===== src/rtl/me_pkg.sv =====
// Purpose: shared sizes, FSM states and candidate payload for the motion-estimator control.
//   BLK   : block edge = PE count = offsets per axis
//   LAST  : final counter value of a search
//   cand_t: candidate {k, v} handed to the min-tracker
package me_pkg;

  localparam int unsigned BLK  = 16;
  localparam int unsigned BSQ  = BLK * BLK;
  localparam int unsigned LAST = BLK * BSQ + BLK - 1;

  localparam int unsigned DW = 8;                  // distortion width
  localparam int unsigned KW = $clog2(BLK);        // offset / column-in-block width
  localparam int unsigned RW = $clog2(BSQ);        // reference address width
  localparam int unsigned TW = $clog2(LAST + 1);   // sequencer counter width
  localparam int unsigned FW = KW + 1;             // search row/col field width
  localparam int unsigned SW = 2 * FW;             // search address width

  typedef enum logic [1:0] {
    IDLE = 2'd0,
    RUN  = 2'd1,
    DONE = 2'd2
  } state_e;

  typedef struct packed {
    logic [KW-1:0] k;
    logic [KW-1:0] v;
  } cand_t;

  // Search row for counter row n: n/BLK + n mod BLK.
  function automatic logic [FW-1:0] diag_row(input logic [TW-KW-1:0] n);
    return FW'(n[TW-KW-1:KW]) + FW'(n[KW-1:0]);
  endfunction

endpackage


===== src/rtl/me_compare.sv =====
// Purpose: selects the capturing PE's distortion and tracks the running minimum.
//   i_cap_valid : a PE has a finished SAD this cycle
//   i_first     : first capture of the search, load unconditionally
//   i_cand      : candidate offsets {k, v}
//   i_acc       : all PE accumulators, PE k on [DW*k +: DW]
//   o_best_dist / o_motion_x / o_motion_y : registered best match
module me_compare
  import me_pkg::*;
(
  input  logic              i_clk,
  input  logic              i_rst_n,
  input  logic              i_cap_valid,
  input  logic              i_first,
  input  cand_t             i_cand,
  input  logic [DW*BLK-1:0] i_acc,
  output logic [DW-1:0]     o_best_dist,
  output logic [KW-1:0]     o_motion_x,
  output logic [KW-1:0]     o_motion_y
);

  logic [DW-1:0] r_best;
  logic [KW-1:0] r_mx;
  logic [KW-1:0] r_my;
  logic [DW-1:0] w_slice;
  logic          w_load;

  // Slice mux for the capturing PE.
  always_comb begin
    w_slice = '0;
    for (int k = 0; k < BLK; k++) begin
      if (i_cand.k == KW'(k)) w_slice = i_acc[DW*k +: DW];
    end
  end

  // Strict less-than: ties keep the earlier capture.
  assign w_load = i_cap_valid && (i_first || (w_slice < r_best));

  always_ff @(posedge i_clk or negedge i_rst_n) begin
    if (!i_rst_n) begin
      r_best <= '1;
      r_mx   <= '0;
      r_my   <= '0;
    end else if (w_load) begin
      r_best <= w_slice;
      r_mx   <= i_cand.k;
      r_my   <= i_cand.v;
    end
  end

  assign o_best_dist = r_best;
  assign o_motion_x  = r_mx;
  assign o_motion_y  = r_my;

endmodule


===== src/rtl/me_control.sv =====
// Purpose: sequencer for the BLK-PE systolic motion estimator plus best-match reporting.
//   clock, reset_n        : rising-edge clock, async active-low reset
//   start                 : begins a search from IDLE or DONE
//   AddressR              : reference pixel address (row-major)
//   AddressS1 / AddressS2 : search pixel {row, col} for the s1 / s2 buses
//   s1s2mux, newDist      : per-PE bus select and accumulator restart
//   AccIn                 : PE accumulators, PE k on [8k+7:8k]
//   BestDist, motionX, motionY, done : search result
module me_control
  import me_pkg::*;
(
  input  logic              clock,
  input  logic              reset_n,
  input  logic              start,
  output logic [RW-1:0]     AddressR,
  output logic [SW-1:0]     AddressS1,
  output logic [SW-1:0]     AddressS2,
  output logic [BLK-1:0]    s1s2mux,
  output logic [BLK-1:0]    newDist,
  input  logic [DW*BLK-1:0] AccIn,
  output logic [DW-1:0]     BestDist,
  output logic [KW-1:0]     motionX,
  output logic [KW-1:0]     motionY,
  output logic              done
);

  state_e           r_state;
  state_e           w_state_nxt;
  logic [TW-1:0]    r_t;
  logic             r_first;
  logic             r_done;
  logic             w_run;
  logic             w_enter;
  logic             w_last;
  logic             w_cap;
  logic [KW-1:0]    w_c;
  logic [RW-1:0]    w_u;
  logic [TW-KW-1:0] w_r;
  logic [TW-RW-1:0] w_vblk;
  cand_t            w_cand;

  assign w_run   = (r_state == RUN);
  assign w_enter = start && (r_state != RUN);
  assign w_last  = (r_t == TW'(LAST));
  assign w_c     = r_t[KW-1:0];
  assign w_u     = r_t[RW-1:0];
  assign w_r     = r_t[TW-1:KW];
  assign w_vblk  = r_t[TW-1:RW];

  // PE u finishes a block when t >= BSQ and t mod BSQ == u.
  assign w_cap  = w_run && (w_vblk != '0) && (w_u[RW-1:KW] == '0);
  assign w_cand = '{k: w_c, v: KW'(w_vblk - (TW-RW)'(1))};

  // State register.
  always_ff @(posedge clock or negedge reset_n) begin
    if (!reset_n) r_state <= IDLE;
    else          r_state <= w_state_nxt;
  end

  // Next-state logic; start during RUN is ignored.
  always_comb begin
    w_state_nxt = r_state;
    case (r_state)
      IDLE:    if (start)  w_state_nxt = RUN;
      RUN:     if (w_last) w_state_nxt = DONE;
      DONE:    if (start)  w_state_nxt = RUN;
      default: w_state_nxt = IDLE;
    endcase
  end

  // Counter, first-capture flag and done flag.
  always_ff @(posedge clock or negedge reset_n) begin
    if (!reset_n) begin
      r_t     <= '0;
      r_first <= 1'b0;
      r_done  <= 1'b0;
    end else if (w_enter) begin
      r_t     <= '0;
      r_first <= 1'b1;
      r_done  <= 1'b0;
    end else if (w_run) begin
      if (!w_last) r_t <= r_t + TW'(1);
      if (w_cap)   r_first <= 1'b0;
      if (w_last)  r_done <= 1'b1;
    end
  end

  // Address and strobe generation; PE k sees s1 once the column has reached k.
  always_comb begin
    AddressR  = '0;
    AddressS1 = '0;
    AddressS2 = '0;
    s1s2mux   = '0;
    newDist   = '0;
    if (w_run) begin
      AddressR  = w_u;
      AddressS1 = {diag_row(w_r), 1'b0, w_c};
      if (w_r != '0) AddressS2 = {diag_row(w_r - (TW-KW)'(1)), 1'b1, w_c};
      for (int k = 0; k < BLK; k++) s1s2mux[k] = (KW'(k) <= w_c);
      if (w_u[RW-1:KW] == '0) newDist[w_c] = 1'b1;
    end
  end

  me_compare u_compare (
    .i_clk       (clock),
    .i_rst_n     (reset_n),
    .i_cap_valid (w_cap),
    .i_first     (r_first),
    .i_cand      (w_cand),
    .i_acc       (AccIn),
    .o_best_dist (BestDist),
    .o_motion_x  (motionX),
    .o_motion_y  (motionY)
  );

  assign done = r_done;

endmodule


===== config.mk =====
export PLATFORM = asap7
export DESIGN_NAME = me_control
export DESIGN_NICKNAME = d
export VERILOG_FILES = /design/src/rtl/me_pkg.sv /design/src/rtl/me_compare.sv /design/src/rtl/me_control.sv
export SDC_FILE = /design/constraint.sdc
export NUM_CORES = 1
export LEC_CHECK = 0
export BUFFER_PORTS_ARGS = -buffer_cell BUFx2_ASAP7_75t_R
export CAP_MARGIN = 10
export CORE_MARGIN = 2
export CORE_UTILIZATION = 45
export CORNER = BC
export DETAILED_ROUTE_END_ITERATION = 16
export GPL_TIMING_DRIVEN = 0
export PLACE_DENSITY = 0.78
export SLEW_MARGIN = 20
export SYNTH_ARGS = -nofsm -noshare
export SYNTH_HDL_FRONTEND = slang
export SYNTH_SLANG_ARGS = --single-unit

===== constraint.sdc =====
# times in ps, capacitances in fF
create_clock -name clock -period 300 [get_ports clock]
set_input_delay 30 -clock clock [delete_from_list [all_inputs] [get_ports clock]]
set_output_delay 30 -clock clock [all_outputs]
set_load 2 [all_outputs]

==> flow_metrics.py, run 1 <==
metrics = {
    "timing": {
        "fin_crit_ps": 318,
        "grt_setup_unrepaired": "true",
        "finalSetupTns_ps": -262,
        "skew_ps": 2.79,
        "fin_ws_ps": -17.5,
        "clock.fmax_ghz": 3.15,
        "hold_viol_final": 0,
        "slew_headroom_pct": 59.5,
        "setup_viol": 16,
        "slew_viol_final": 0,
        "whs_ps": 7.04,
        "worst_slew_pin_slew_ps": 130,
        "min_period_over_period_pct": 106,
    },
    "worst_setup_path": {
        "regToRegSetupSlack_ps": -18,
        "worst_ep_arrival_time_ps": 355,
        "r2r_start": "r_t[1]",
        "worst_setup_path_end_kind": "flop",
        "cp_max_fo": 6,
        "reg2reg_depth": 13,
        "path_class": "reg -> reg",
        "crit_path_start_kind": "flop",
        "worst_r2r_endpoint": "u_compare.o_best_dist[5]",
        "crit_required_ps": 337,
    },
    "yosys": {
        "synth.area.top_cells": "DFFASRHQNx1 19%, AND3x1 8.6%, AND2x2 6.1%, OR3x1 5.3%, AO21x1 4.9%",
        "netlist_area_sq_um": 66.3,
        "ys_seq_area_share_pct": 18.9,
        "synth_top_area_share_pct": 18.9,
        "ys_seq_elements": 33,
        "yosysTopAreaCell": "DFFASRHQNx1",
        "ys_warn_count": 1,
        "syn_area_per_cell_sq_um": 0.117,
        "ys_types": 47,
        "netlist_instances": 567,
    },
    "global_route": {
        "grt_first_pass_wirelength_mm": 3.95,
        "gr-usage-m3_pct": 22.3,
        "m4_usage_pct": 6.21,
        "grt.total_usage_pct": 12.0,
        "grt_pass1_vias": 6954,
        "use_m2_pct": 23.6,
        "grt-busiest-layer": "M2",
        "grt_overflow_total": 0,
        "grt_max_degree": 34,
    },
    "pwr": {
        "p_per_area_nw_per_um2": 26600,
        "power_uw": 2450,
        "leakage_uw": 0.0623,
        "ir_drop_mv": 8.72,
    },
    "cells_and_area": {
        "nets": 991,
        "synthToLayoutAreaGrowth_pct": 39.0,
        "final_cell_mix": "235 x BUFx2, 62 x AND3x1, 50 x BUFx3, 43 x AND2x2, 40 x OR3x1",
        "layout_commonest_cell": "BUFx2",
        "n_antenna_cell": 0,
        "nFillCells": 767,
        "drive_gt1_share_pct": 54.7,
        "final_cells": 945,
    },
    "floorplan": {
        "die_area_sq_um": 260,
        "die_y_um": 16.1,
        "io_pins": 208,
        "die_x_um": 16.1,
        "rows": 44,
        "initial_utilization_pct": 46.3,
        "core_sq_um": 143,
    },
    "clock_network": {
        "clock_latency_ps": 41,
        "path_clk_slew_ps": 15,
        "clockBufferDepth": 2,
        "cts-root-buf": "BUFx4",
        "cts_tree": "done",
        "clock_sinks": 33,
        "cts-buffers-inserted": 5,
        "htreeDepth": 2,
    },
    "outcome": {
        "outcome": "finished with violations",
        "violations": "setup timing",
    },
    "route": {
        "vias_per_cell": 8.11,
        "antenna_left": 0,
        "drt_first_pass_iters": 4,
        "routedWlPerCell_um": 2.91,
        "routed_wirelength_mm": 2.75,
        "vias": 7668,
        "dr.first_iter.drc_count": 170,
        "drc": 0,
    },
    "run": {
        "maxCapViolations": 0,
    },
    "hold_path": {
        "hp-class": "in -> async",
    },
    "place": {
        "gp_congestion": 0.632,
        "post-place-ws_ps": -29.0,
        "dp_cells": 893,
        "portBuffers": 206,
        "detailed_place_hpwl_mm": 2.14,
    },
}
[cells in the mapped netlist, drive strengths merged]
| master | instances |
|---|---|
| TIEHI | 1 |
| OR5 | 1 |
| OAI21 | 8 |
| NOR3 | 2 |
| AND4 | 18 |
| AO222 | 4 |
| XOR2 | 4 |
| NOR2 | 16 |
| INV | 41 |
| TIELO | 1 |
| AO22 | 12 |
| AND5 | 2 |
| XNOR2 | 12 |
| AOI211 | 5 |
| NAND2 | 32 |
| FA | 3 |
| AND3 | 66 |
| AO32 | 18 |
| AND2 | 48 |
| BUF | 60 |
| OA21 | 21 |
| AO21 | 37 |
| OR4 | 11 |
| AOI221 | 10 |
| AO33 | 4 |
| MAJ | 1 |
| OA222 | 9 |
| OR3 | 40 |
| AO221 | 4 |
| AOI21 | 5 |
| NAND3 | 2 |
| DFFASRHQN | 33 |
| OA221 | 1 |
| OA211 | 17 |
| OR2 | 9 |
| AO31 | 3 |
| AOI22 | 6 |
[per-layer routing]
metal / wire, um / vias up
M7: 0 / -
M6: 0 / 0
M5: 292 / 2
M4: 484 / 221
M3: 1210 / 932
M2: 764 / 3875
M1: - / 2638
[flip-flops by register name, indices dropped and copies added, names as in the netlist]
name                   flops
u_compare.o_motion_x       4
r_state                    2
u_compare.o_motion_y       4
done                       1
r_t                       13
u_compare.o_best_dist      8
r_first                    1
[cell families after synthesis]
kind of cell / after synthesis / synth area share [%]
DFF: 33 / 18.9
AOI/OAI and AO/OA: 164 / 31.3
other: 2 / 0.132
and+or+nand+nor: 247 / 34.3
buffers and inverters: 101 / 10.4
adders and majority gates: 4 / 1.12
xor gates and xnor gates: 16 / 3.87
[worst max path at each step]
| stage | start | slack, ps | endpoint | cells past startpoint |
|---|---|---|---|---|
| 6_report | r_t[1] | -18 | u_compare.o_best_dist[5] | 13 |
| 3_3_place_gp | r_t[0] | -26 | u_compare.o_motion_x[2] | 11 |
| 4_1_cts | r_t[0] | -14 | u_compare.o_motion_x[0] | 12 |
| 5_1_grt | r_t[0] | -23 | u_compare.o_motion_x[0] | 14 |
| 3_5_place_dp | r_t[1] | -29 | u_compare.o_motion_y[1] | 10 |
| 2_1_floorplan | r_t[1] | 0.05 | u_compare.o_motion_x[0] | 10 |
[worst max-delay path: stages (launching register included)]
cell         delay, ps
DFFASRHQNx1         43
BUFx6f              18
BUFx2               20
AND4x2              24
AO32x1              26
OR4x1               23
OR4x2               36
BUFx6f              17
AOI21x1              8
AO22x2              26
BUFx6f              16
NOR2x2              11
BUFx6f              18
OA211x2             23
[metrics by stage]
step                util (%)  instance area [sq um]
floorplan                  -                   67.8
global placement        59.7                   85.4
detailed placement      59.7                   85.4
CTS                     63.5                   90.8
global route            64.4                   92.1
finish                  64.4                   92.1
[power by group]
part | leakage [uW] | total (uW) | internal [uW] | switching [uW]
clock | 0.000576 | 115 | 59.1 | 56.1
combinational | 0.0583 | 2200 | 1070 | 1130
sequential | 0.00342 | 139 | 128 | 10.9
total | 0.0623 | 2450 | 1250 | 1200
[area by class of cell]
type	instances	area, sq um	area share, %
multi-input combinational	431	47.4	51.5
timing repair buffer	254	19.7	21.4
sequential	33	12.5	13.6
buffer	57	5.80	6.30
tap	88	2.57	2.79
inverter	41	1.85	2.01
tie	34	1.49	1.61
clock buffer	7	0.758	0.823
[what timing repair did]
| action | 4_1_cts | 5_1_grt |
|---|---|---|
| resized for setup | 44 | 7 |
| hold buffers | 1 | 0 |
| pin swaps | 35 | 18 |
| setup endpoints to repair | 30 | 22 |
| endpoints found under the hold margin | 1 | 0 |
| cloned | 5 | 1 |
| setup buffers | 28 | 13 |
No activity file was read; power rests on OpenSTA's default activity.
==> run 2: changes to the inputs <==
==> constraint.sdc (replaced) <==
# times in ps, capacitances in fF
create_clock -name clock -period 290 [get_ports clock]
set_input_delay 29 -clock clock [delete_from_list [all_inputs] [get_ports clock]]
set_output_delay 29 -clock clock [all_outputs]
set_load 2 [all_outputs]
==> run 2 against run 1 <==
  * The run still ends with setup timing unresolved
  * Combinational power grew 7%
  * Sequential cell count is the same
  * Total power grew 8.3%
  * Non-clock buffer count grew 2
  * Global-route usage shrank 0.27 points
  * First-iteration DRC count grew 11%
  * Critical path depth grew 1
  * Clock power grew 34%
  * Sequential power grew 4%
  * Worst setup slack lost 4.9 ps
  * Clock skew is essentially flat
==> flow_metrics.py, run 2 (same netlist as run 1, synthesis figures left out) <==
metrics = {
    "global_route": {
        "grt_overflow_total": 0,
        "grt_max_degree": 34,
        "grt_pass1_vias": 6889,
        "grt.total_usage_pct": 11.7,
        "grt_first_pass_wirelength_mm": 3.88,
    },
    "worst_setup_path": {
        "crit_path_start": "r_t[1]",
        "worst_ep_arrival_time_ps": 341,
        "path_class": "reg -> reg",
        "r2r_start": "r_t[1]",
        "crit_path_start_kind": "flop",
        "crit_required_ps": 319,
        "cp_max_fo": 6,
        "worst_setup_path_end_kind": "flop",
    },
    "route": {
        "vias": 7628,
        "wl_m4_um": 507,
        "routed_wirelength_mm": 2.69,
        "dr.first_iter.drc_count": 188,
        "wl_m3_mm": 1.20,
        "top_layer_used": "M6",
        "drt_first_pass_iters": 4,
        "drt-m2-wl_um": 715,
        "antenna_left": 0,
        "routedWlPerCell_um": 2.83,
        "vias_per_cell": 8.05,
        "drc": 0,
    },
    "clock_network": {
        "path_clk_slew_ps": 16,
        "cts-buffers-inserted": 5,
        "cts-root-buf": "BUFx4",
        "clock_sinks": 33,
        "clockBufferDepth": 2,
        "clock_latency_ps": 42,
        "cts_tree": "done",
        "htreeDepth": 2,
    },
    "floorplan": {
        "die_x_um": 16.1,
        "io_pins": 208,
        "initial_utilization_pct": 46.3,
        "rows": 44,
        "die_area_sq_um": 260,
        "die_y_um": 16.1,
        "core_sq_um": 143,
    },
    "cells_and_area": {
        "largest_reg_flops": 13,
        "n_antenna_cell": 0,
        "final_cell_mix": "229 x BUFx2, 61 x AND3x1, 50 x BUFx3, 43 x AND2x2, 40 x OR3x1",
        "largest_register": "r_t",
        "synthToLayoutAreaGrowth_pct": 41.1,
        "nets": 993,
        "finish.instance_area_sq_um": 93.5,
        "layout_commonest_cell": "BUFx2",
        "drive_gt1_share_pct": 56.2,
        "final_cells": 948,
    },
    "pwr": {
        "p_sw_share_pct": 47.6,
        "ir_drop_mv": 9.51,
        "p_comb_share_pct": 88.8,
        "seq_power_share_pct": 5.4,
        "p_int_uw": 1390,
        "leakage_uw": 0.0634,
        "p_clk_share_pct": 5.8,
        "p_sw_uw": 1260,
        "p_per_area_nw_per_um2": 28400,
    },
    "timing": {
        "skew_ps": 2.75,
        "whs_ps": 3.99,
        "fin_crit_ps": 312,
        "slew_headroom_pct": 58.8,
        "setup_viol": 18,
        "grt_setup_unrepaired": "true",
        "worst_slew_pin_slew_ps": 132,
        "clock.fmax_ghz": 3.20,
        "fin_ws_ps": -22.4,
        "slew_viol_final": 0,
        "min_period_over_period_pct": 108,
        "hold_viol_final": 0,
    },
    "place": {
        "dpl_cell_area_sq_um": 85.5,
        "detailed_place_hpwl_mm": 2.12,
        "dp_cells": 893,
        "portBuffers": 206,
        "gp_congestion": 0.634,
    },
    "outcome": {
        "violations": "setup timing",
        "outcome": "finished with violations",
    },
    "hold_path": {
        "hp-class": "in -> async",
    },
    "run": {
        "maxCapViolations": 0,
    },
}
==> run 2: cell types whose count changed in the layout (fill, tap and decap cells not counted), moves of 3 or more <==
cell,previous run,this run
NOR2x2,1,4
BUFx6f,23,30
BUFx2,235,229
NOR2x1,15,12
==> run 2: path summary, 6_finish.rpt <==
path | depth (start not counted) | endpoint | slack (ps)
max reg2reg | 14 | u_compare.o_best_dist[3] | -22
min reg2reg | 1 | done | 42
max in group asynchronous | 1 | u_compare.o_best_dist[5] | 230
min in group clock | 3 | done | 7
min | 1 | u_compare.o_motion_y[1] | 4
max | 14 | u_compare.o_best_dist[3] | -22
==> run 2: timing repair <==
action / in CTS / in global routing
gates resized for setup: 58 / 13
endpoints found under the hold margin: 1 / 0
cloned: 3 / 1
pin swaps: 31 / 9
hold buffers: 1 / 0
setup buffers: 37 / 8
setup endpoints to repair: 36 / 33
==> run 2: cell type report <==
class                           count  area (sq um)
Tie cell                           34          1.49
Sequential cell                    33          12.5
Inverter                           41          1.88
Tap cell                           88          2.57
Timing Repair Buffer              256          20.1
Clock buffer                        8          1.05
Buffer                             57          6.01
Multi-Input combinational cell    431          47.9
Fill cell                         773          49.6
==> run 2: power groups by stage <==
| stage | sequential [uW] | combinational, uW | clock, uW |
|---|---|---|---|
| finish | 144 | 2360 | 154 |
| CTS | 142 | 2280 | 153 |
| global route | 145 | 2420 | 159 |
| global placement | 156 | 1890 | 0 |
| detailed placement | 156 | 1910 | 0 |
| floorplan | 154 | 1520 | 0 |
==> run 2: through the flow <==
stage	setup slack (ps)	TNS [ps]	total power (uW)	util, %
6_report	-22.4	-319	2660	65.3
5_1_grt	-26.1	-396	2720	65.3
4_1_cts	-14.8	-214	2570	64.6
3_5_place_dp	-35.8	-652	2060	59.8
3_3_place_gp	-33.8	-592	2050	59.8
2_1_floorplan	-9.78	-129	1670	-
==> run 2: worst max-delay path: stages, from the launching register on <==
cell and delay, ps:
DFFASRHQNx1 44, BUFx6f 18, BUFx3 19, BUFx3 15
NOR2x1 10, AO33x2 30, NAND2x1 9, AND4x1 25
NAND3x1 12, BUFx6f 16, AO22x2 20, AOI21x1 17
BUFx3 20, OA222x2 25, OA211x2 19
==> run 2: metal layers <==
metal | global-route usage [%] | vias up
M7 | 0 | -
M2 | 22.7 | 3873
M4 | 6.64 | 217
M6 | 0 | 0
M1 | - | 2641
M3 | 22.1 | 891
M5 | 6.15 | 6
==> run 3: changes to the inputs <==
--- a/config.mk
+++ b/config.mk
@@ -12,7 +12,7 @@
 export CORNER = BC
 export DETAILED_ROUTE_END_ITERATION = 16
 export GPL_TIMING_DRIVEN = 0
-export PLACE_DENSITY = 0.78
+export PLACE_DENSITY_LB_ADDON = 0.2
 export SLEW_MARGIN = 20
 export SYNTH_ARGS = -nofsm -noshare
 export SYNTH_HDL_FRONTEND = slang
==> run 3 against run 2 <==
  * The run still ends with setup timing unresolved
  * Critical path depth fell by 2
  * Register-to-register slack got worse by 4 ps
  * Fmax fell by 1.1%
  * Largest cell class unchanged
  * Sequential power barely moved
==> flow_metrics.py, run 3 (same netlist as run 1, synthesis figures left out) <==
metrics = {
    "cells_and_area": {
        "nets": 1003,
        "multi_input_area_sq_um": 48.2,
        "post-route-util_pct": 66.1,
        "largest_reg_flops": 13,
        "nFillCells": 777,
        "regArea_sq_um": 12.5,
        "finish.instance_area_sq_um": 94.6,
        "layout_commonest_cell": "BUFx2",
        "final_cell_mix": "226 x BUFx2, 64 x BUFx3, 61 x AND3x1, 41 x AND2x2, 40 x OR3x1",
        "drive_gt1_share_pct": 56.6,
        "n_antenna_cell": 0,
        "largest_register": "r_t",
        "synthToLayoutAreaGrowth_pct": 42.8,
    },
    "clock_network": {
        "cts-buffers-inserted": 5,
        "htreeDepth": 2,
        "cts-root-buf": "BUFx4",
        "cts_tree": "done",
        "path_clk_slew_ps": 17,
        "clock_sinks": 33,
        "clock_latency_ps": 42,
        "clockBufferDepth": 2,
    },
    "worst_setup_path": {
        "crit_path_start_kind": "flop",
        "crit_required_ps": 328,
        "worst_r2r_endpoint": "u_compare.o_motion_x[2]",
        "critPathMostFrequentCell": "BUFx6f",
        "crit_chain": "BUFx6f > BUFx6f > BUFx6f > AND4x2 > AOI221x1 > AND2x2 > AO21x1 > AO221x1 > AO22x2 > BUFx6f > OR4x1 > OA211x2",
        "worst_ep_arrival_time_ps": 354,
        "critical_path.max_stage_delay_ps": 43,
        "r2r_start": "r_t[0]",
        "cp_max_fo": 10,
        "path_class": "reg -> reg",
        "regToRegSetupSlack_ps": -26,
        "worst_setup_path_end_kind": "flop",
        "slowest_stage": "DFFASRHQNx1",
        "reg2reg_depth": 12,
        "crit_path_start": "r_t[0]",
    },
    "global_route": {
        "grt_first_pass_wirelength_mm": 3.95,
        "grt_max_degree": 34,
        "grt_overflow_total": 0,
        "grt.total_usage_pct": 12.0,
        "grt_pass1_vias": 6887,
    },
    "timing": {
        "fin_ws_ps": -25.9,
        "setup_viol": 19,
        "whs_ps": 4.55,
        "clock.fmax_ghz": 3.17,
        "grt_setup_unrepaired": "true",
        "slew_viol_final": 0,
        "worst_slew_pin_slew_ps": 129,
        "slew_headroom_pct": 59.8,
        "fin_crit_ps": 316,
        "hold_viol_final": 0,
        "min_period_over_period_pct": 109,
        "skew_ps": 2.77,
    },
    "pwr": {
        "p_comb_share_pct": 88.7,
        "leakage_uw": 0.0648,
        "p_sw_uw": 1270,
        "p_per_area_nw_per_um2": 28400,
        "seq_power_share_pct": 5.4,
        "p_sw_share_pct": 47.4,
        "p_int_uw": 1410,
        "ir_drop_mv": 8.57,
        "p_clk_share_pct": 5.9,
    },
    "route": {
        "dr.first_iter.drc_count": 193,
        "routedWlPerCell_um": 2.84,
        "drc": 0,
        "routed_wirelength_mm": 2.72,
        "wl_m3_mm": 1.18,
        "vias_per_cell": 7.92,
        "wl_m4_um": 515,
        "vias": 7587,
        "drt-m2-wl_um": 776,
        "antenna_left": 0,
        "drt_first_pass_iters": 4,
    },
    "place": {
        "dpl_cell_area_sq_um": 85.5,
        "detailed_place_hpwl_mm": 2.10,
        "post-place-ws_ps": -34.2,
        "portBuffers": 206,
        "gp_congestion": 0.615,
    },
    "floorplan": {
        "die_x_um": 16.1,
        "die_y_um": 16.1,
        "die_area_sq_um": 260,
        "rows": 44,
        "core_sq_um": 143,
        "io_pins": 208,
        "initial_utilization_pct": 46.3,
    },
    "hold_path": {
        "hp-class": "in -> async",
    },
    "run": {
        "maxCapViolations": 0,
    },
    "outcome": {
        "violations": "setup timing",
        "outcome": "finished with violations",
    },
}
-- run 3: area by class of cell --
cell class                      instances  area share [%]
Tap cell                               88            2.71
Buffer                                 58            6.61
Multi-Input combinational cell        432            50.9
Tie cell                               34            1.57
Clock buffer                            8            1.16
Inverter                               41            1.96
Timing Repair Buffer                  264            21.8
Sequential cell                        33            13.2
-- run 3: power groups by stage --
| stage | Sequential, uW | Clock, uW | Combinational [uW] |
|---|---|---|---|
| 3_5_place_dp | 156 | 0 | 1900 |
| 3_3_place_gp | 156 | 0 | 1890 |
| 2_1_floorplan | 154 | 0 | 1520 |
| 4_1_cts | 144 | 158 | 2280 |
| 6_report | 144 | 159 | 2380 |
| 5_1_grt | 145 | 165 | 2440 |
-- run 3: what timing repair did --
action	4_1_cts	5_1_grt
gates resized for setup	71	10
setup buffers	39	11
pin swaps	33	21
endpoints found under the hold margin	1	0
endpoints found under the setup margin	36	38
cloned	8	0
hold buffers	1	0
-- run 3: routing by layer --
metal | track usage, % | share of wire, % | up-vias
M1 | - | - | 2666
M2 | 23.5 | 28 | 3826
M3 | 22.0 | 43 | 893
M4 | 7.50 | 19 | 202
M5 | 6.01 | 9.1 | 0
M6 | 0 | 0 | 0
M7 | 0 | 0 | -
-- run 3: how the worst max path moves through the flow --
stage / depth (start not counted) / slack [ps] / endpoint
floorplan: 11 / -10 / u_compare.o_best_dist[7]
global placement: 11 / -33 / u_compare.o_best_dist[7]
detailed placement: 11 / -34 / u_compare.o_motion_x[2]
CTS: 12 / -19 / u_compare.o_motion_x[2]
global route: 12 / -30 / u_compare.o_best_dist[3]
finish: 12 / -26 / u_compare.o_motion_x[2]
-- run 3: metrics by stage --
stage                     std cells  total power [uW]  setup TNS (ps)
after floorplan                 599              1670            -129
after global placement          893              2050            -582
after detailed placement        893              2060            -610
after CTS                       947              2580            -274
after global routing            958              2750            -480
final                           958              2680            -385
-- run 3: critical path, delay by kind of cell (launching register included) --
family / cells / cell delay (ps)
flops: 1 / 43
simple gates: 3 / 79
buf+inv: 4 / 66
compound gates: 5 / 118
